Note: the PDK is modified. The flow below ran on IHP SG13G2 with a modified .lib file, in which the cells' delays, pin capacitances and power were randomly rescaled. The results are therefore not those of the original IHP SG13G2. The other PDK files (.lef, .gds, wire RC) are unchanged.

File: src/rtl/fb_pkg.sv
// Shared frame-buffer layout constants and scan-out types.
// Used by the colour-cell writer and the colour scan-out reader.
package fb_pkg;

    localparam int FB_ADDR_W         = 14;
    localparam int COLOR_DATA_OFFSET = 8000;
    localparam int COLOR_CELLS_X     = 40;
    localparam int COLOR_CELLS_Y     = 25;
    localparam int BYTES_PER_ROW     = 40;
    localparam int ACTIVE_W          = 320;
    localparam int ACTIVE_H          = 200;

    // One 8-pixel cell: bitmap pattern plus foreground/background indices.
    typedef struct packed {
        logic [7:0] pattern;
        logic [3:0] fg;
        logic [3:0] bg;
    } cell_t;

    typedef enum logic [2:0] {
        S_IDLE,
        S_RD_BMP,
        S_RD_COL,
        S_WAIT,
        S_HOLD
    } scan_state_t;

    // Bitmap byte address of cell cx on row y.
    function automatic logic [FB_ADDR_W-1:0] bmp_addr(input logic [7:0] y,
                                                      input logic [5:0] cx);
        return FB_ADDR_W'(y) * FB_ADDR_W'(BYTES_PER_ROW) + FB_ADDR_W'(cx);
    endfunction

    // Colour-attribute byte address; one attribute row covers 8 bitmap rows.
    function automatic logic [FB_ADDR_W-1:0] col_addr(input logic [7:0] y,
                                                      input logic [5:0] cx);
        return FB_ADDR_W'(COLOR_DATA_OFFSET)
             + FB_ADDR_W'(y >> 3) * FB_ADDR_W'(BYTES_PER_ROW)
             + FB_ADDR_W'(cx);
    endfunction

endpackage

File: src/rtl/color_scanout_if.sv
// Frame-buffer read port: the scan-out drives address/strobe, memory returns data.
interface color_scanout_if;
    import fb_pkg::*;

    logic [FB_ADDR_W-1:0] fb_rd_addr;
    logic                 fb_rd_en;
    logic [7:0]           fb_rd_data;

    modport master (output fb_rd_addr, output fb_rd_en, input fb_rd_data);
    modport slave  (input fb_rd_addr, input fb_rd_en, output fb_rd_data);
endinterface

File: src/rtl/color_scanout_cell_shifter.sv
// Per-cell pixel shifter: holds one cell, emits MSB-first fg/bg selection,
// and accepts the next cell on the same cycle the 8th pixel leaves.
module color_scanout_cell_shifter
    import fb_pkg::*;
(
    input  logic       clk,
    input  logic       reset,
    input  logic       i_flush,
    input  logic       i_load_req,
    input  cell_t      i_load_cell,
    output logic       o_load_ack,
    input  logic       i_shift,
    output logic       o_valid,
    output logic [3:0] o_color
);

    cell_t      r_cell;
    logic [2:0] r_bitcnt;
    logic       r_valid;
    logic       w_last;

    assign w_last     = r_valid & i_shift & (r_bitcnt == 3'd7);
    assign o_load_ack = i_load_req & ~i_flush & (~r_valid | w_last);
    assign o_valid    = r_valid;
    assign o_color    = r_cell.pattern[7] ? r_cell.fg : r_cell.bg;

    // Load a new cell when empty or draining; otherwise shift one pixel per request.
    always_ff @(posedge clk) begin
        if (reset || i_flush) begin
            r_cell   <= '0;
            r_bitcnt <= 3'd0;
            r_valid  <= 1'b0;
        end else if (o_load_ack) begin
            r_cell   <= i_load_cell;
            r_bitcnt <= 3'd0;
            r_valid  <= 1'b1;
        end else if (r_valid && i_shift) begin
            r_cell.pattern <= {r_cell.pattern[6:0], 1'b0};
            r_bitcnt       <= r_bitcnt + 3'd1;
            if (r_bitcnt == 3'd7)
                r_valid <= 1'b0;
        end
    end

endmodule

File: src/rtl/color_scanout.sv
// Colour scan-out: prefetches bitmap + colour bytes per 8-pixel cell for one
// scanline and emits a 4-bit palette index per pixel enable.
module color_scanout
    import fb_pkg::*;
#(
    parameter int         RD_LATENCY   = 1,
    parameter logic [3:0] BORDER_COLOR = 4'h0
) (
    input  logic                   clk,
    input  logic                   reset,
    input  logic                   i_line_start,
    input  logic [7:0]             i_line_y,
    input  logic                   i_pix_ce,
    color_scanout_if.master        fb,
    output logic [3:0]             o_pix_color,
    output logic                   o_pix_valid,
    output logic                   o_line_done,
    output logic                   o_underflow
);

    scan_state_t r_state, w_state_nxt;

    logic [7:0]            r_y;
    logic [5:0]            r_cell_x;
    logic [8:0]            r_pix_cnt;
    logic                  r_line_act;
    logic [RD_LATENCY:1]   r_vld_pipe;
    logic [RD_LATENCY:1]   r_col_pipe;
    logic [7:0]            r_bmp_byte;
    cell_t                 r_next;
    logic                  r_next_valid;

    logic                  w_start_ok;
    logic                  w_rd_bmp;
    logic                  w_rd_col;
    logic                  w_bmp_cap;
    logic                  w_col_cap;
    logic                  w_load_ack;
    logic                  w_sh_valid;
    logic [3:0]            w_sh_color;
    logic                  w_shift;

    assign w_start_ok = i_line_start & (i_line_y < 8'(ACTIVE_H));
    assign w_rd_bmp   = (r_state == S_RD_BMP);
    assign w_rd_col   = (r_state == S_RD_COL);
    // Returning read data is tagged so the bitmap byte and colour byte are
    // told apart without a latency-dependent counter.
    assign w_bmp_cap  = r_vld_pipe[RD_LATENCY] & ~r_col_pipe[RD_LATENCY];
    assign w_col_cap  = r_vld_pipe[RD_LATENCY] &  r_col_pipe[RD_LATENCY];
    assign w_shift    = i_pix_ce & ~i_line_start & r_line_act & w_sh_valid;

    // FSM state register.
    always_ff @(posedge clk) begin
        if (reset) r_state <= S_IDLE;
        else       r_state <= w_state_nxt;
    end

    // Next-state: one cell fetch per pass, holding while the next buffer is full.
    always_comb begin
        w_state_nxt = r_state;
        case (r_state)
            S_IDLE:   w_state_nxt = S_IDLE;
            S_RD_BMP: w_state_nxt = S_RD_COL;
            S_RD_COL: w_state_nxt = S_WAIT;
            S_WAIT:   if (w_col_cap) w_state_nxt = S_HOLD;
            S_HOLD: begin
                if (r_cell_x == 6'(COLOR_CELLS_X)) w_state_nxt = S_IDLE;
                else if (!r_next_valid)            w_state_nxt = S_RD_BMP;
            end
            default:  w_state_nxt = S_IDLE;
        endcase
        // A new line request aborts whatever is in progress.
        if (i_line_start)
            w_state_nxt = w_start_ok ? S_RD_BMP : S_IDLE;
    end

    // Read strobe and address, driven only in the two issue states.
    always_comb begin
        fb.fb_rd_en   = w_rd_bmp | w_rd_col;
        fb.fb_rd_addr = '0;
        if (w_rd_bmp)      fb.fb_rd_addr = bmp_addr(r_y, r_cell_x);
        else if (w_rd_col) fb.fb_rd_addr = col_addr(r_y, r_cell_x);
    end

    // Fetch datapath: read tag pipeline, bitmap holding byte and next-cell buffer.
    always_ff @(posedge clk) begin
        if (reset) begin
            r_y          <= '0;
            r_cell_x     <= '0;
            r_vld_pipe   <= '0;
            r_col_pipe   <= '0;
            r_bmp_byte   <= '0;
            r_next       <= '0;
            r_next_valid <= 1'b0;
        end else if (i_line_start) begin
            // In-flight reads belong to the old line; drop their tags.
            r_vld_pipe   <= '0;
            r_col_pipe   <= '0;
            r_next_valid <= 1'b0;
            r_cell_x     <= '0;
            if (w_start_ok) r_y <= i_line_y;
        end else begin
            r_vld_pipe[1] <= w_rd_bmp | w_rd_col;
            r_col_pipe[1] <= w_rd_col;
            for (int k = 2; k <= RD_LATENCY; k++) begin
                r_vld_pipe[k] <= r_vld_pipe[k-1];
                r_col_pipe[k] <= r_col_pipe[k-1];
            end
            if (w_bmp_cap) r_bmp_byte <= fb.fb_rd_data;
            if (w_col_cap) begin
                r_next       <= '{pattern: r_bmp_byte,
                                  fg:      fb.fb_rd_data[7:4],
                                  bg:      fb.fb_rd_data[3:0]};
                r_next_valid <= 1'b1;
                r_cell_x     <= r_cell_x + 6'd1;
            end else if (w_load_ack) begin
                r_next_valid <= 1'b0;
            end
        end
    end

    color_scanout_cell_shifter u_shifter (
        .clk         (clk),
        .reset       (reset),
        .i_flush     (i_line_start),
        .i_load_req  (r_next_valid),
        .i_load_cell (r_next),
        .o_load_ack  (w_load_ack),
        .i_shift     (w_shift),
        .o_valid     (w_sh_valid),
        .o_color     (w_sh_color)
    );

    // Pixel output: shifter data, underflow border, or idle border per pixel enable.
    always_ff @(posedge clk) begin
        if (reset) begin
            o_pix_color <= BORDER_COLOR;
            o_pix_valid <= 1'b0;
            o_line_done <= 1'b0;
            o_underflow <= 1'b0;
            r_pix_cnt   <= '0;
            r_line_act  <= 1'b0;
        end else begin
            o_pix_valid <= i_pix_ce;
            o_line_done <= 1'b0;
            o_underflow <= 1'b0;
            if (i_line_start) begin
                r_line_act <= w_start_ok;
                r_pix_cnt  <= '0;
                if (i_pix_ce) o_pix_color <= BORDER_COLOR;
            end else if (i_pix_ce) begin
                if (w_shift) begin
                    o_pix_color <= w_sh_color;
                    r_pix_cnt   <= r_pix_cnt + 9'd1;
                    if (r_pix_cnt == 9'(ACTIVE_W - 1)) begin
                        o_line_done <= 1'b1;
                        r_line_act  <= 1'b0;
                    end
                end else begin
                    o_pix_color <= BORDER_COLOR;
                    o_underflow <= r_line_act;
                end
            end
        end
    end

endmodule

File: src/flat_wrapper.sv
// flat-port wrapper written by rule: the top's interface ports become plain ports
module color_scanout_flat import fb_pkg::*;
#(
    parameter int         RD_LATENCY   = 1,
    parameter logic [3:0] BORDER_COLOR = 4'h0
)
  (clk, reset, i_line_start, i_line_y, i_pix_ce, o_pix_color, o_pix_valid, o_line_done, o_underflow, fb_fb_rd_addr, fb_fb_rd_en, fb_fb_rd_data);
  color_scanout_if fb_i ();
  input  logic clk;
  input  logic reset;
  input  logic i_line_start;
  input  logic [7:0] i_line_y;
  input  logic i_pix_ce;
  output logic [3:0] o_pix_color;
  output logic o_pix_valid;
  output logic o_line_done;
  output logic o_underflow;
  output wire logic [$bits(fb_i.fb_rd_addr)-1:0] fb_fb_rd_addr;
  output wire logic [$bits(fb_i.fb_rd_en)-1:0] fb_fb_rd_en;
  input wire logic [$bits(fb_i.fb_rd_data)-1:0] fb_fb_rd_data;
  assign fb_fb_rd_addr = fb_i.fb_rd_addr;
  assign fb_fb_rd_en = fb_i.fb_rd_en;
  assign fb_i.fb_rd_data = fb_fb_rd_data;
  color_scanout #(.RD_LATENCY(RD_LATENCY), .BORDER_COLOR(BORDER_COLOR)) u_core (.clk(clk), .reset(reset), .i_line_start(i_line_start), .i_line_y(i_line_y), .i_pix_ce(i_pix_ce), .fb(fb_i), .o_pix_color(o_pix_color), .o_pix_valid(o_pix_valid), .o_line_done(o_line_done), .o_underflow(o_underflow));
endmodule
File: config.mk
export PLATFORM = ihp-sg13g2
export DESIGN_NAME = color_scanout_flat
export DESIGN_NICKNAME = d
export VERILOG_FILES = /design/src/rtl/fb_pkg.sv /design/src/rtl/color_scanout_if.sv /design/src/rtl/color_scanout_cell_shifter.sv /design/src/rtl/color_scanout.sv /design/src/flat_wrapper.sv
export SDC_FILE = /design/constraint.sdc
export NUM_CORES = 1
export LEC_CHECK = 0
export BUFFER_PORTS_ARGS = -buffer_cell sg13g2_buf_2
export CORE_ASPECT_RATIO = 1.1
export CORE_MARGIN = 22
export CORE_UTILIZATION = 50
export CTS_CLUSTER_DIAMETER = 120
export DETAILED_ROUTE_END_ITERATION = 10
export GPL_ROUTABILITY_DRIVEN = 1
export LIB_FILES = /design/modified/sg13g2_stdcell_typ_1p20V_25C.lib
export PLACE_DENSITY = 0.7
export SKIP_LAST_GASP = 1
export SYNTH_ARGS = -nofsm -noshare
export SYNTH_HDL_FRONTEND = slang
export SYNTH_SLANG_ARGS = --single-unit
File: constraint.sdc
create_clock -name clk -period 3.35 [get_ports clk]
set_input_delay 0.1675 -clock clk [delete_from_list [all_inputs] [get_ports clk]]
set_output_delay 0.1675 -clock clk [all_outputs]
set_load 0.02 [all_outputs]
File: ihp-sg13g2_excerpts/config.mk
# From ihp-sg13g2/config.mk (excerpt)
# A value set with ?= is a default, which the design's own settings replace.
export DONT_USE_CELLS += \
sg13g2_lgcp_1 \
sg13g2_sighold \
sg13g2_slgcp_1 \
sg13g2_dfrbp_2
export CORE_MARGIN ?= 17.5
export PLACE_DENSITY ?= 0.65
export MIN_ROUTING_LAYER    ?= Metal2
export MAX_ROUTING_LAYER    ?= Metal5
File: ihp-sg13g2_excerpts/tech.lef
# From ihp-sg13g2/lef/sg13g2_tech.lef (excerpt)
LAYER Metal2
  TYPE ROUTING ;
  DIRECTION VERTICAL ;
  PITCH 0.48 ;
  WIDTH 0.20 ;
END Metal2
LAYER Metal3
  TYPE ROUTING ;
  DIRECTION HORIZONTAL ;
  PITCH 0.42 ;
  WIDTH 0.20 ;
END Metal3
LAYER Metal4
  TYPE ROUTING ;
  DIRECTION VERTICAL ;
  PITCH 0.48 ;
  WIDTH 0.20 ;
END Metal4
LAYER Metal5
  TYPE ROUTING ;
  DIRECTION HORIZONTAL ;
  PITCH 0.42 ;
  WIDTH 0.20 ;
END Metal5
# From ihp-sg13g2/lef/sg13g2_stdcell.lef (excerpt)
SITE CoreSite
  CLASS CORE ;
  SIZE 0.48 BY 3.78 ;
END CoreSite
File: ihp-sg13g2_excerpts/setRC.tcl
# From ihp-sg13g2/setRC.tcl (excerpt)
# kohm/um and pF/um, for estimates until the routed wires are extracted.
set_layer_rc -layer Metal2 -resistance 2.53519E-03 -capacitance 1.69121E-04
set_layer_rc -layer Metal3 -resistance 1.54329E-03 -capacitance 1.82832E-04
set_layer_rc -layer Metal4 -resistance 6.31424E-04 -capacitance 1.66454E-04
set_layer_rc -layer Metal5 -resistance 6.84051E-04 -capacitance 8.57431E-05
set_wire_rc -signal -resistance 2.07259E-03 -capacitance 1.73072E-04
set_wire_rc -clock -resistance 2.48603E-03 -capacitance 1.44812E-04
File: ihp-sg13g2_excerpts/modified/cells.lib
/* modified .lib (not the original values) */
/* An excerpt, not the whole library; the values are the modified ones that the flow read. Cells:
   for some kinds of gate, the type with the most instances after synthesis of run 1. It also covers
   part of the worst setup path after synthesis of run 1. Delay tables are given for some arcs of
   that path, cut to the rows and columns near its slews and loads. Where several tables fit an
   arc's edges, the slowest sets its delay; tables that set no delay on this path are left out.
   Further tables are examples, with their first few index points only. Everything else is left out.
   */
/* /design/modified/sg13g2_stdcell_typ_1p20V_25C.lib (modified) */
library (sg13g2_stdcell_typ_1p20V_25C) {
  delay_model : table_lookup;
  capacitive_load_unit (1,pf);
  leakage_power_unit : "1pW";
  time_unit : "1ns";
  voltage_unit : "1V";
  nom_voltage : 1.2;
  power_lut_template (POWER_7x7ds1) {
    variable_1 : input_transition_time;
    variable_2 : total_output_net_capacitance;
  }
  lu_table_template (TIMING_DELAY_7x7ds1) {
    variable_1 : input_net_transition;
    variable_2 : total_output_net_capacitance;
  }
  power_lut_template (passive_POWER_7x1ds1) {
    variable_1 : input_transition_time;
  }
  cell (sg13g2_a21oi_1) {
    area : 9.072;
    cell_leakage_power : 64.1071;
    pin (Y) {
      direction : "output";
      function : "!((A1*A2)+B1)";
      max_capacitance : 0.3;
      internal_power () {
        related_pin : "B1";
        rise_power (POWER_7x7ds1) {
          index_1 ("0.0186, 0.0966");
          index_2 ("0.001, 0.0234");
          values ( \
            "0.00213864, 0.00256534", \
            "0.00208195, 0.00232801" \
          );
        }
      }
    }
    pin (A1) {
      direction : "input";
      capacitance : 0.00352629;
    }
    pin (A2) {
      direction : "input";
      capacitance : 0.0035679;
    }
    pin (B1) {
      direction : "input";
      capacitance : 0.0033676;
    }
  }
  cell (sg13g2_a221oi_1) {
    area : 14.5152;
    pin (Y) {
      direction : "output";
      function : "!((A1*A2)+(B1*B2)+C1)";
      max_capacitance : 0.3;
      timing () {
        related_pin : "A2";
        timing_sense : negative_unate;
        timing_type : combinational;
        when : "(A1 * B1 * !B2 * !C1)";
        cell_rise (TIMING_DELAY_7x7ds1) {
          index_1 ("0.0186, 0.0966");
          index_2 ("0.001, 0.0234, 0.039");
          values ( \
            "0.185049, 0.496515, 0.710594", \
            "0.232265, 0.545693, 0.760094" \
          );
        }
      }
    }
    pin (A1) {
      direction : "input";
      capacitance : 0.00347086;
    }
    pin (A2) {
      direction : "input";
      capacitance : 0.00351289;
    }
    pin (B1) {
      direction : "input";
      capacitance : 0.0034217;
    }
    pin (B2) {
      direction : "input";
      capacitance : 0.00353409;
    }
    pin (C1) {
      direction : "input";
      capacitance : 0.0033414;
    }
  }
  cell (sg13g2_and2_1) {
    area : 9.072;
    cell_leakage_power : 71.5572;
    pin (X) {
      direction : "output";
      function : "(A*B)";
      max_capacitance : 0.3;
    }
    pin (A) {
      direction : "input";
      capacitance : 0.00343246;
    }
    pin (B) {
      direction : "input";
      capacitance : 0.00342376;
    }
  }
  cell (sg13g2_and4_1) {
    area : 14.5152;
    pin (X) {
      direction : "output";
      function : "(A*B*C*D)";
      max_capacitance : 0.3;
      timing () {
        related_pin : "B";
        timing_sense : positive_unate;
        timing_type : combinational;
        cell_rise (TIMING_DELAY_7x7ds1) {
          index_1 ("0.3294, 0.6408, 1.263");
          index_2 ("0.001, 0.0234");
          values ( \
            "0.434174, 0.609996", \
            "0.541662, 0.7294", \
            "0.691246, 0.907296" \
          );
        }
      }
    }
    pin (A) {
      direction : "input";
      capacitance : 0.00319919;
    }
    pin (B) {
      direction : "input";
      capacitance : 0.00336932;
    }
    pin (C) {
      direction : "input";
      capacitance : 0.00336311;
    }
    pin (D) {
      direction : "input";
      capacitance : 0.00337385;
    }
  }
  cell (sg13g2_buf_1) {
    area : 7.2576;
    cell_leakage_power : 60.6744;
    pin (X) {
      direction : "output";
      function : "A";
      max_capacitance : 0.3;
    }
    pin (A) {
      direction : "input";
      capacitance : 0.00262553;
    }
  }
  cell (sg13g2_buf_8) {
    area : 23.5872;
    pin (X) {
      direction : "output";
      function : "A";
      max_capacitance : 2.4;
      timing () {
        related_pin : "A";
        timing_sense : positive_unate;
        timing_type : combinational;
        cell_rise (TIMING_DELAY_7x7ds1) {
          index_1 ("0.0966, 0.174, 0.3294");
          index_2 ("0.001, 0.1872, 0.312");
          values ( \
            "0.159253, 0.285081, 0.359402", \
            "0.201069, 0.330235, 0.404396", \
            "0.261535, 0.398288, 0.471849" \
          );
        }
      }
    }
    pin (A) {
      direction : "input";
      capacitance : 0.0099363;
    }
  }
  cell (sg13g2_dfrbpq_1) {
    area : 48.9888;
    cell_leakage_power : 331.835;
    pin (Q) {
      direction : "output";
      function : "IQ";
      max_capacitance : 0.3;
      timing () {
        related_pin : "CLK";
        timing_sense : non_unate;
        timing_type : rising_edge;
        cell_rise (TIMING_DELAY_7x7ds1) {
          index_1 ("0.0186, 0.0966, 0.174");
          index_2 ("0.001, 0.0234");
          values ( \
            "0.273546, 0.387723", \
            "0.339295, 0.454479", \
            "0.384216, 0.499188" \
          );
        }
      }
    }
    pin (CLK) {
      direction : "input";
      capacitance : 0.0025758;
      internal_power () {
        rise_power (passive_POWER_7x1ds1) {
          index_1 ("0.0186, 0.0966");
          values ( \
            "0.00662808, 0.0063963" \
          );
        }
      }
    }
    pin (D) {
      direction : "input";
      capacitance : 0.00132025;
    }
    pin (RESET_B) {
      direction : "input";
      capacitance : 0.00473059;
    }
    ff (IQ,IQN) {
      clear : "RESET_B'";
      clocked_on : "CLK";
      next_state : "D";
    }
  }
  cell (sg13g2_inv_1) {
    area : 5.4432;
    cell_leakage_power : 33.3917;
    pin (Y) {
      direction : "output";
      function : "!(A)";
      max_capacitance : 0.3;
      timing () {
        related_pin : "A";
        timing_sense : negative_unate;
        timing_type : combinational;
        cell_rise (TIMING_DELAY_7x7ds1) {
          index_1 ("0.0186, 0.0966");
          index_2 ("0.001, 0.0234, 0.039");
          values ( \
            "0.0376334, 0.155361, 0.234491", \
            "0.0728951, 0.233104, 0.315386" \
          );
        }
      }
    }
    pin (A) {
      direction : "input";
      capacitance : 0.00278143;
    }
  }
  cell (sg13g2_mux2_1) {
    area : 18.144;
    cell_leakage_power : 273.436;
    pin (X) {
      direction : "output";
      function : "(!S*A0)+(S*A1)";
      max_capacitance : 0.3;
      timing () {
        related_pin : "A0";
        timing_sense : positive_unate;
        timing_type : combinational;
        cell_rise (TIMING_DELAY_7x7ds1) {
          index_1 ("0.0186, 0.0966, 0.174");
          index_2 ("0.001, 0.0234, 0.039");
          values ( \
            "0.150859, 0.28571, 0.370472", \
            "0.218673, 0.354159, 0.439105", \
            "0.26482, 0.402011, 0.487231" \
          );
        }
      }
    }
    pin (A0) {
      direction : "input";
      capacitance : 0.00325324;
    }
    pin (A1) {
      direction : "input";
      capacitance : 0.00337499;
    }
    pin (S) {
      direction : "input";
      capacitance : 0.00590886;
    }
  }
  cell (sg13g2_nand2_1) {
    area : 7.2576;
    cell_leakage_power : 87.7452;
    pin (Y) {
      direction : "output";
      function : "!(A*B)";
      max_capacitance : 0.3;
      internal_power () {
        related_pin : "B";
        rise_power (POWER_7x7ds1) {
          index_1 ("0.0186, 0.0966, 0.174");
          index_2 ("0.001, 0.0234");
          values ( \
            "0.00209078, 0.00224892", \
            "0.00192727, 0.00210301", \
            "0.00205197, 0.00203692" \
          );
        }
      }
    }
    pin (A) {
      direction : "input";
      capacitance : 0.0032611;
    }
    pin (B) {
      direction : "input";
      capacitance : 0.00336528;
    }
  }
  cell (sg13g2_nand3_1) {
    area : 9.072;
    pin (Y) {
      direction : "output";
      function : "!(A*B*C)";
      max_capacitance : 0.3;
      timing () {
        related_pin : "C";
        timing_sense : negative_unate;
        timing_type : combinational;
        cell_fall (TIMING_DELAY_7x7ds1) {
          index_1 ("0.0186, 0.0966, 0.174");
          index_2 ("0.001, 0.0234");
          values ( \
            "0.101729, 0.342673", \
            "0.147549, 0.398298", \
            "0.177802, 0.445326" \
          );
        }
      }
    }
    pin (A) {
      direction : "input";
      capacitance : 0.00325414;
    }
    pin (B) {
      direction : "input";
      capacitance : 0.00340072;
    }
    pin (C) {
      direction : "input";
      capacitance : 0.00336646;
    }
  }
  cell (sg13g2_nor2_1) {
    area : 7.2576;
    cell_leakage_power : 43.1202;
    pin (Y) {
      direction : "output";
      function : "!(A+B)";
      max_capacitance : 0.3;
    }
    pin (A) {
      direction : "input";
      capacitance : 0.00374004;
    }
    pin (B) {
      direction : "input";
      capacitance : 0.00359044;
    }
  }
  cell (sg13g2_nor3_1) {
    area : 9.072;
    pin (Y) {
      direction : "output";
      function : "!(A+B+C)";
      max_capacitance : 0.3;
      timing () {
        related_pin : "B";
        timing_sense : negative_unate;
        timing_type : combinational;
        cell_fall (TIMING_DELAY_7x7ds1) {
          index_1 ("0.0186, 0.0966");
          index_2 ("0.001, 0.0234, 0.039");
          values ( \
            "0.029549, 0.0829556, 0.11897", \
            "0.0599727, 0.133288, 0.17196" \
          );
        }
      }
    }
    pin (A) {
      direction : "input";
      capacitance : 0.00370351;
    }
    pin (B) {
      direction : "input";
      capacitance : 0.00371738;
    }
    pin (C) {
      direction : "input";
      capacitance : 0.00356547;
    }
  }
  cell (sg13g2_o21ai_1) {
    area : 9.072;
    cell_leakage_power : 91.1808;
    pin (Y) {
      direction : "output";
      function : "!((A1+A2)*B1)";
      max_capacitance : 0.3;
      timing () {
        related_pin : "A1";
        timing_sense : negative_unate;
        timing_type : combinational;
        cell_rise (TIMING_DELAY_7x7ds1) {
          index_1 ("0.0186, 0.0966");
          index_2 ("0.001, 0.0234");
          values ( \
            "0.0882308, 0.295188", \
            "0.12586, 0.337962" \
          );
        }
      }
    }
    pin (A1) {
      direction : "input";
      capacitance : 0.00354013;
    }
    pin (A2) {
      direction : "input";
      capacitance : 0.00350763;
    }
    pin (B1) {
      direction : "input";
      capacitance : 0.00337011;
    }
  }
  cell (sg13g2_or2_1) {
    area : 9.072;
    cell_leakage_power : 118.342;
    pin (X) {
      direction : "output";
      function : "(A+B)";
      max_capacitance : 0.3;
      timing () {
        related_pin : "A";
        timing_sense : positive_unate;
        timing_type : combinational;
        cell_fall (TIMING_DELAY_7x7ds1) {
          index_1 ("0.0186, 0.0966");
          index_2 ("0.001, 0.0234");
          values ( \
            "0.157638, 0.267539", \
            "0.20755, 0.318849" \
          );
        }
      }
    }
    pin (A) {
      direction : "input";
      capacitance : 0.00227125;
    }
    pin (B) {
      direction : "input";
      capacitance : 0.00211335;
    }
  }
  cell (sg13g2_tiehi) {
    area : 7.2576;
    cell_leakage_power : 33.0977;
    pin (L_HI) {
      direction : "output";
      function : "1";
    }
  }
  cell (sg13g2_xnor2_1) {
    area : 14.5152;
    cell_leakage_power : 159.709;
    pin (Y) {
      direction : "output";
      function : "!(A^B)";
      max_capacitance : 0.3;
      timing () {
        related_pin : "A";
        timing_sense : non_unate;
        timing_type : combinational;
        cell_rise (TIMING_DELAY_7x7ds1) {
          index_1 ("0.0186, 0.0966");
          index_2 ("0.001, 0.0234, 0.039");
          values ( \
            "0.0783304, 0.268438, 0.39794", \
            "0.11799, 0.31476, 0.444786" \
          );
        }
      }
    }
    pin (A) {
      direction : "input";
      capacitance : 0.00736454;
    }
    pin (B) {
      direction : "input";
      capacitance : 0.00666569;
    }
  }
}
# results with the modified .lib
; Yosys cells after proc, flatten, opt, wreduce, memory -nomap -nowiden
; Cells that the tools add are included.
[totals]
regBits = 81
in_bits = 20
output_inout_bits = 22
word_cells = 100
[op_classes]
add_sub_neg = 6
n_mul = 2
n_lt_le_gt_ge = 1
eq_ne = 9
n_mux = 25
n_bitwise = 17
n_reduce_logical = 19
[op_table]
columns = operator, count
row1 = adder 14 x 6 -> 14 bit, 2
row2 = two-way mux 14 bit, 2
row3 = two-way mux 4 bit, 5
row4 = two-way mux 8 bit, 2
row5 = adder 13 x 14 -> 14 bit (first input constant), 1
row6 = two-way mux 3 bit, 4
row7 = case mux 3 bit (4 select lines), 1
row8 = AND reduction 2 bit, 6
row9 = nonzero test 2 bit, 6
row10 = multiplier 8 x 3 -> 11 bit (second input constant), 1
row11 = two-way mux 1 bit, 11
row12 = bitwise AND 1 bit, 10
row13 = adder 9 x 1 -> 9 bit (second input constant), 1
row14 = == test 9 bit (second input constant), 1
row15 = less-than comparator 8 bit (second input constant), 1
row16 = multiplier 5 x 3 -> 8 bit (second input constant), 1
row17 = OR reduction 4 bit, 2
row18 = adder 6 x 1 -> 6 bit (second input constant), 1
row19 = == test 3 x 2 -> 1 bit (second input constant), 2
row20 = == test 3 bit (second input constant), 2
row21 = == test 6 bit (second input constant), 1
row22 = NOT 1 bit, 5
row23 = != test 4 bit (second input constant), 1
row24 = OR reduction 2 bit, 2
row25 = other kinds (7), 8

; Depth between registers and ports, before layout
; Gate-level depths: netlist of run 1.
[depth]
word_depth = 10
ltp_mapped = 10
ltp_nobuf = 7

; Cells and area by module
; From an unflattened synthesis of run 1, not the netlist that was laid out.
[hier_totals]
hier_cells = 584
hier_area_um2 = 8879.2
[by_module_without_submodules]
columns = module, instances, cells_per_inst, area_per_inst_um2, seq_area_each_um2
row1 = color_scanout, 1, 480, 6981.4, 2988.3
row2 = color_scanout_cell_shifter, 1, 104, 1897.9, 979.8

; Least setup slack after synthesis of run 1
; OpenSTA, ideal clock, no wires.
[synth_timing]
path_kind = register to output
start = register u_core.r_y[1]
end = output port fb_fb_rd_addr[12]
arrival_time_ns = 2.448
t_required_ns = 3.182
slack_ns = 0.734
stages_incl_launch_ff = 9
path_buffers = 1
path_cell_list = dfrbpq_1 > buf_8 > nor3_1 > or2_1 > a221oi_1 > and4_1 > nand3b_1 > nand3b_1 > nand3_1
[synth_via]
elab_chain_cells = 3
[synth_rtl]
columns = element, line_no
row1 = from (decl), color_scanout.sv:23  ; logic [7:0] r_y;
row2 = from (signal assigned), color_scanout.sv:101  ; if (w_start_ok) r_y <= i_line_y;
row3 = multiplier 8 x 3 -> 11 bit, fb_pkg.sv:31  ; return FB_ADDR_W'(y) * FB_ADDR_W'(BYTES_PER_ROW) + FB_ADDR_W'(cx);
row4 = adder 14 x 6 -> 14 bit, fb_pkg.sv:31
row5 = two-way mux 14 bit, color_scanout.sv:81  ; if (w_rd_bmp) fb.fb_rd_addr = bmp_addr(r_y, r_cell_x);
row6 = to (decl), flat_wrapper.sv:18  ; output wire logic [$bits(fb_i.fb_rd_addr)-1:0] fb_fb_rd_addr;
; No other way between the ends.

; Final worst setup path of run 1
[layout_timing]
start = register u_core.r_y[4]
end = output port fb_fb_rd_addr[10]
[layout_via]
elab_chain_cells = 5
elab_cells_between_ends = 7
cone_classes = add/sub (3) / mul (2) / mux (2)
[layout_rtl]
columns = element, line_no
row1 = multiplier 5 x 3 -> 8 bit, fb_pkg.sv:38  ; + FB_ADDR_W'(y >> 3) * FB_ADDR_W'(BYTES_PER_ROW)
row2 = adder 13 x 14 -> 14 bit, fb_pkg.sv:38
row3 = adder 14 x 6 -> 14 bit, fb_pkg.sv:39  ; + FB_ADDR_W'(cx);
row4 = two-way mux 14 bit, color_scanout.sv:82  ; else if (w_rd_col) fb.fb_rd_addr = col_addr(r_y, r_cell_x);
row5 = two-way mux 14 bit *, color_scanout.sv:81
; Every way passes the cells marked *; elsewhere a longest branch is shown, timed or not.

; The excerpt's cells in the synthesized netlist of run 1
[synth_cells_by_type]
columns = lib_cell, count, total_area_um2
row1 = nand2_1, 95, 689.5
row2 = dfrbpq_1, 81, 3968.1
row3 = nor2_1, 66, 479.0
row4 = a21oi_1, 57, 517.1
row5 = o21ai_1, 31, 281.2
row6 = buf_1, 31, 225.0
row7 = xnor2_1, 27, 391.9
row8 = nor3_1, 25, 226.8
row9 = inv_1, 25, 136.1
row10 = nand3_1, 21, 190.5
row11 = and2_1, 16, 145.2
row12 = mux2_1, 15, 272.2
row13 = buf_8, 13, 306.6
row14 = a221oi_1, 9, 130.6
row15 = or2_1, 9, 81.6
row16 = and4_1, 1, 14.5
row17 = tiehi, 1, 7.3
row18 = types not in the excerpt (19), 101, 1155.1
row19 = all cells, 624, 9218.2

; Cell delays on the worst setup path before layout of run 1
; OpenSTA, ideal clock, no wires.
[synth_path_start]
path_kind = register to output
launch_clk_at_ns = 0.0000
[synth_path_arcs]
columns = lib_cell, arc, edge_in_out, input_transition_ns, load_pF, cell_delay_ns
row1 = dfrbpq_1, CLK to Q, rise to rise, 0.0000, 0.0234, 0.3716
row2 = buf_8, A to X, rise to rise, 0.1802, 0.0371, 0.2286
row3 = nor3_1, B to Y, rise to fall, 0.0662, 0.0057, 0.0619
row4 = or2_1, A to X, fall to fall, 0.0437, 0.0035, 0.1858
row5 = a221oi_1, A2 to Y, fall to rise, 0.0539, 0.0145, 0.3943
row6 = and4_1, B to X, rise to rise, 0.3878, 0.0035, 0.4743
row7 = nand3b_1, C to Y, rise to fall, 0.0973, 0.0065, 0.2136
row8 = nand3b_1, B to Y, fall to rise, 0.1758, 0.0035, 0.1489
row9 = nand3_1, C to Y, rise to fall, 0.1122, 0.0200, 0.3692
[synth_path_end]
arrival_time_ns = 2.4483
t_required_ns = 3.1825
slack_ns = 0.7342

# results with the modified .lib
==> results.py, run 1 <==
metrics = {
    "route": {
        "via_count": 4714,
        "post-route-drc-count": 0,
        "drt_iter0_drc": 229,
        "vias_per_cell": 5.69,
        "ant_nets": 0,
        "route.detailed.wl_per_inst_um": 21.1,
        "drt-pass1-iter-count": 4,
        "wl_um": 17500,
    },
    "cells_and_area": {
        "drive_gt1_share_pct": 12.8,
        "nets": 835,
        "regArea_um2": 3980,
        "area_delta_synth_final_pct": 25.3,
        "design_area_um2": 11500,
        "diodes": 0,
        "multi_input_area_um2": 4540,
        "n_fill_cell": 945,
    },
    "synth": {
        "ys_top_cells_by_area": "dfrbpq_1 43%, nand2_1 7.5%, a21oi_1 5.6%",
        "seq_area_frac_synth_pct": 43.0,
        "ys.flop_type": "dfrbpq_1",
        "synthXorXnorAreaFrac_pct": 6.30,
        "synthMuxAreaShare_pct": 2.95,
        "netlist.area_leader.share_pct": 43.0,
        "yosys_register_bits": 81,
        "synth-compound-area-share_pct": 13.2,
        "synthTopCellsByCount": "95 x nand2_1, 81 x dfrbpq_1, 66 x nor2_1, 57 x a21oi_1",
        "syn_inst": 624,
        "synth_largest_area_cell": "dfrbpq_1",
        "yosys.area_share.simple_pct": 26.4,
        "yosysWarnings": 1,
        "synth_area_per_cell_um2": 14.8,
        "yosysMostFrequentCell": "nand2_1",
        "synth_area_um2": 9220,
        "synth_cell_types": 36,
        "synth_comb_area_leader": "simple AND/OR/NAND/NOR gates",
    },
    "floorplan": {
        "start_util_pct": 51.0,
        "fp.dieArea_um2": 32300,
        "rows": 37,
        "ios": 42,
        "die_x_um": 173,
        "die_y_um": 186,
        "core_um2": 18100,
        "taps": 0,
    },
    "global_routing": {
        "grt_pass1_wl_um": 27900,
        "grt_usage_pct": 7.44,
        "grt.overflow.total": 0,
        "grt_pass1_vias": 4588,
        "grt_max_degree": 17,
        "grt_antenna_before_repair": 0,
    },
    "setup_path": {
        "critPathMaxFanout": 7,
        "cp-end-kind": "primary output",
        "crit_type": "flop to primary output",
        "critPathArrivalTime_ns": 3.34,
        "r2r_cells": 8,
        "worstSetupStartpointType": "flop",
        "cp.required_ns": 3.18,
    },
    "clocking": {
        "root_buffer": "buf_8",
        "htree_levels": 4,
        "cts_buffers": 17,
        "clk_latency_ns": 0.59,
        "cts.sinks": 81,
        "cts.path.max_buffers": 2,
        "cts_tree": "done",
        "cts.clk_slew.worst_paths_ns": 0.06,
    },
    "sta": {
        "holdWs_ns": 0.0346,
        "slew_headroom_pct": 70.1,
        "drv_slew": 0,
        "clock_skew_ns": 0.00764,
        "worst_pin_slew_ns": 0.751,
        "rsz0062_at_grt": "yes",
        "finalSetupViolations": 6,
        "setup_tns_ns": -0.562,
        "drv_fanout": 1,
        "fin_ws_ns": -0.157,
        "period_share_pct": 105,
        "finalCriticalPeriod_ns": 3.51,
        "clock.fmax_mhz": 285,
        "hold_viol": 0,
    },
    "hold_path": {
        "holdPathStages": 3,
        "holdCritPathClass": "input port to flop",
    },
    "place": {
        "dpl_cell_area_um2": 10100,
        "io_buffers": 41,
        "gp_congestion": 0.545,
        "post-place-ws_ns": 0.137,
        "hpwl_um": 13300,
    },
    "outcome": {
        "status": "finished, violations left",
        "violations": "max-fanout violations, negative setup slack",
    },
    "power": {
        "p_total_mw": 2.18,
        "p_leak_nw": 281,
        "power.density_nw_per_um2": 189,
        "vdd_drop_max_mv": 3.96,
    },
    "flow_run": {
        "cap_viol_max_count": 0,
    },
}
per-stage QoR:
step | util (%) | cells
after detailed placement | 55.9 | 760
after global placement | 55.9 | 760
after floorplan | - | 704
after CTS | 63.2 | 822
final | 63.9 | 828
after global routing | 63.9 | 828
sequential cells by signal, summed over array words and instances (netlist names):
signal	count
u_core.r_next	16
u_core.r_col_pipe	1
u_core.r_bmp_byte	8
u_core.u_shifter.r_bitcnt	3
u_core.o_pix_valid	1
u_core.r_pix_cnt	9
u_core.u_shifter.o_valid	1
u_core.r_line_act	1
u_core.r_vld_pipe	1
u_core.u_shifter.r_cell	16
u_core.o_line_done	1
u_core.r_cell_x	6
u_core.r_next_valid	1
u_core.o_underflow	1
u_core.r_state	3
u_core.o_pix_color	4
u_core.r_y	8
where the power goes:
part,switching [mW],internal [mW],total (mW)
registers,0.00830,0.786,0.794
logic,0.117,0.0832,0.200
clock network,0.328,0.854,1.18
total,0.453,1.72,2.18
kinds of logic (layout without fill, tap and decap cells):
| group | after synthesis | after routing |
|---|---|---|
| AND/OR/NAND/NOR | 290 | 290 |
| multiplexers | 15 | 15 |
| buffers and inverters | 75 | 199 |
| other | 1 | 81 |
| AO/OA/AOI/OAI | 122 | 122 |
| XOR/XNOR | 40 | 40 |
| flip-flops | 81 | 81 |
final cells by class:
| type | instances | share of cell area (%) |
|---|---|---|
| Multi-Input combinational cell | 467 | 39.3 |
| Sequential cell | 81 | 34.5 |
| Timing Repair Buffer | 142 | 12.7 |
| Clock buffer | 17 | 6.49 |
| Tie cell | 81 | 5.09 |
| Inverter | 25 | 1.23 |
| Clock inverter | 15 | 0.707 |
worst max-delay path: stages (launching register included):
cell	delay (ns)
dfrbpq_2	0.40
buf_1	0.21
buf_2	0.27
and3_1	0.33
o21ai_1	0.11
nand3_1	0.16
and3_2	0.45
a22oi_1	0.21
xnor2_1	0.20
o21ai_1	0.14
buf_2	0.27
metal layers:
metal	global-route usage, %	wire length (um)	up-vias
Metal1	-	-	2468
Metal2	21.8	10100	2110
Metal3	9.56	6310	136
Metal4	0.159	1000	0
Metal5	0	0	-
layout by cell type (no fill, tap or decap), drive strengths merged:
cell type      n
buf          143
nand2        100
tiehi         81
dfrbpq        81
nor2          67
a21oi         58
inv           40
o21ai         31
xnor2         27
nor3          25
nand3         21
a22oi         19
dlygate4sd3   16
and2          16
nand2b        16
mux2          15
xor2          13
nor2b         10
or2            9
a221oi         9
nand3b         7
and3           6
nor4           5
a21o           5
nand4          4
or3            2
and4           1
or4            1
final timing paths:
path / slack, ns / startpoint / end
worst min-delay path: 0.03 / i_line_y[0] / u_core.r_y[0]
worst max-delay path: -0.16 / u_core.r_y[4] / fb_fb_rd_addr[10]
worst max register to register: 0.44 / u_core.r_line_act / u_core.u_shifter.r_cell[4]
worst min register to register: 0.52 / u_core.r_next[12] / u_core.u_shifter.r_cell[12]
what timing repair did:
item                                    4_1_cts  5_1_grt
endpoints found under the setup margin        7        8
setup buffers                                15        7
hold buffers                                 16        0
gates resized for setup                      31       11
pin swaps                                    13       13
endpoints found under the hold margin        22        0
Power figures use the tool's default switching activity.
==> run 2, diff against run 1 <==
--- a/config.mk
+++ b/config.mk
@@ -8,12 +8,11 @@
 export BUFFER_PORTS_ARGS = -buffer_cell sg13g2_buf_2
 export CORE_ASPECT_RATIO = 1.1
 export CORE_MARGIN = 22
-export CORE_UTILIZATION = 50
+export CORE_UTILIZATION = 29
 export CTS_CLUSTER_DIAMETER = 120
 export DETAILED_ROUTE_END_ITERATION = 10
 export GPL_ROUTABILITY_DRIVEN = 1
 export LIB_FILES = /design/modified/sg13g2_stdcell_typ_1p20V_25C.lib
-export PLACE_DENSITY = 0.7
 export SKIP_LAST_GASP = 1
 export SYNTH_ARGS = -nofsm -noshare
 export SYNTH_HDL_FRONTEND = slang
# results with the modified .lib
==> run 2 against run 1 <==
Net effect: the flow still finishes with violations (max-fanout violations, negative setup slack); sequential cell count is the same; critical path depth is 1 lower; design area is 0.19% lower; largest cell class unchanged.
==> results.py, run 2 (synthesized netlist as in run 1, its figures left out) <==
metrics = {
    "sta": {
        "worst_pin_slew_ns": 0.594,
        "drv_slew": 0,
        "finalCriticalPeriod_ns": 3.42,
        "finalSetupViolations": 2,
        "clock.fmax_mhz": 293,
        "setup_tns_ns": -0.0845,
        "drv_fanout": 1,
        "hold_viol": 0,
        "slew_headroom_pct": 76.3,
        "period_share_pct": 102,
        "rsz0062_at_grt": "yes",
        "clock_skew_ns": 0.00526,
        "fin_ws_ns": -0.0670,
    },
    "floorplan": {
        "taps": 0,
        "core_um2": 31500,
        "ios": 42,
        "die_y_um": 231,
        "rows": 49,
        "fp.dieArea_um2": 49400,
        "die_x_um": 214,
        "start_util_pct": 29.3,
    },
    "cells_and_area": {
        "drive_gt1_share_pct": 12.9,
        "multi_input_area_um2": 4540,
        "area_delta_synth_final_pct": 25.0,
        "fin_util_pct": 36.6,
        "diodes": 0,
        "largestRegisters": "u_core.r_next (16), u_core.u_shifter.r_cell (16), u_core.r_pix_cnt (9)",
        "final_common_cell": "nand2_1",
        "n_fill_cell": 2051,
        "nets": 841,
        "regArea_um2": 3980,
        "final_cell_mix": "92 x nand2_1, 81 x tiehi, 73 x buf_1, 73 x dfrbpq_1, 66 x nor2_1",
        "layout.cells.non_filler": 834,
    },
    "route": {
        "route.detailed.wl_per_inst_um": 20.8,
        "via_count": 4538,
        "drt_iter0_drc": 190,
        "ant_nets": 0,
        "drt-pass1-iter-count": 4,
        "post-route-drc-count": 0,
        "vias_per_cell": 5.44,
        "wl_um": 17300,
    },
    "global_routing": {
        "grt_max_degree": 17,
        "metal4_usage_pct": 0.0797,
        "use_metal2_pct": 12.2,
        "grt.busiest_layer": "Metal2",
        "grt_pass1_wl_um": 27900,
        "grt_antenna_before_repair": 0,
        "grt_pass1_vias": 4601,
        "grt_usage_pct": 4.75,
        "gr-usage-metal3_pct": 7.25,
        "grt.overflow.total": 0,
    },
    "setup_path": {
        "regToRegEndpoint": "u_core.u_shifter.r_cell[1]",
        "cp-end-kind": "primary output",
        "cp.required_ns": 3.18,
        "endpoint": "fb_fb_rd_addr[10]",
        "critPathMaxFanout": 7,
        "r2r_start": "u_core.r_line_act",
        "reg2reg_slack_ns": 0.41,
        "worstSetupStartpointType": "flop",
        "critPathArrivalTime_ns": 3.25,
        "r2r_cells": 8,
        "crit_type": "flop to primary output",
        "startpoint": "u_core.r_y[0]",
    },
    "clocking": {
        "cts.clk_slew.worst_paths_ns": 0.06,
        "htree_levels": 4,
        "cts.sinks": 81,
        "cts_buffers": 17,
        "cts_tree": "done",
        "clk_latency_ns": 0.58,
        "cts.path.max_buffers": 2,
        "root_buffer": "buf_8",
    },
    "power": {
        "power.density_nw_per_um2": 188,
        "vdd_drop_max_mv": 4.67,
        "p_leak_nw": 752,
    },
    "place": {
        "place_inst": 761,
        "gp_congestion": 0.505,
        "io_buffers": 41,
        "hpwl_um": 13500,
    },
    "hold_path": {
        "holdCritPathClass": "input port to flop",
    },
    "flow_run": {
        "cap_viol_max_count": 0,
    },
    "outcome": {
        "violations": "max-fanout violations, negative setup slack",
        "status": "finished, violations left",
    },
}
[run 2: changes by cell type in the layout (fill, tap and decap cells not counted), sizes merged]
cell,delta
buf,+8
dlygate4sd3,-2
[run 2: per-stage QoR]
stage	worst slack (ns)	hold slack (ns)	cell area, um2	total power [mW]
2_1_floorplan	0.734	0.362	9800	0.929
3_3_place_gp	0.287	0.480	10100	0.969
3_5_place_dp	0.279	0.483	10100	0.969
4_1_cts	-0.0262	0.0119	11400	2.19
5_1_grt	-0.237	0.0213	11500	2.25
6_report	-0.0670	0.0328	11500	2.17
[run 2: power by group]
group          internal, mW  switching [mW]  total [mW]
Combinational        0.0806           0.113       0.194
Clock                 0.854           0.325        1.18
Sequential            0.786         0.00997       0.796
Total                  1.72           0.448        2.17
[run 2: worst max-delay path, stage by stage, from the launching register on]
cell      delay (ns)
dfrbpq_2        0.44
buf_1           0.21
nand2_2         0.14
a221oi_1        0.39
a21o_2          0.27
and3_2          0.39
a22oi_1         0.21
xnor2_1         0.20
o21ai_1         0.15
buf_2           0.28
[run 2: worst min-delay path by stage]
| stage | depth (start not counted) | start | slack [ns] | endpoint |
|---|---|---|---|---|
| 6_report | 3 | i_line_y[0] | 0.03 | u_core.r_y[0] |
| 3_5_place_dp | 2 | u_core.r_next[12] | 0.48 | u_core.u_shifter.r_cell[12] |
| 3_3_place_gp | 2 | u_core.r_next[9] | 0.48 | u_core.u_shifter.r_cell[9] |
| 5_1_grt | 3 | i_line_y[0] | 0.02 | u_core.r_y[0] |
| 2_1_floorplan | 2 | i_pix_ce | 0.36 | u_core.o_underflow |
| 4_1_cts | 3 | i_line_y[0] | 0.01 | u_core.r_y[0] |
[run 2: what timing repair did]
action                                  4_1_cts  5_1_grt
pin swaps                                    16       18
cloned                                        0        0
endpoints found under the setup margin        7        7
setup buffers                                15       12
hold endpoints to repair                     22        0
resized for setup                            36       11
hold buffers                                 14        0
[run 2: metal layers]
metal | wire length [um] | up-vias | share of wire (%)
Metal1 | - | 2487 | -
Metal2 | 9640 | 1958 | 56
Metal3 | 7120 | 93 | 41
Metal4 | 542 | 0 | 3.1
Metal5 | 0 | - | 0
[run 2: area by class of cell]
type,instances,area share [%]
Clock inverter,15,0.708
Inverter,25,1.21
Tie cell,81,5.10
Sequential cell,81,34.6
Multi-Input combinational cell,467,39.4
Timing Repair Buffer,148,12.5
Clock buffer,17,6.50
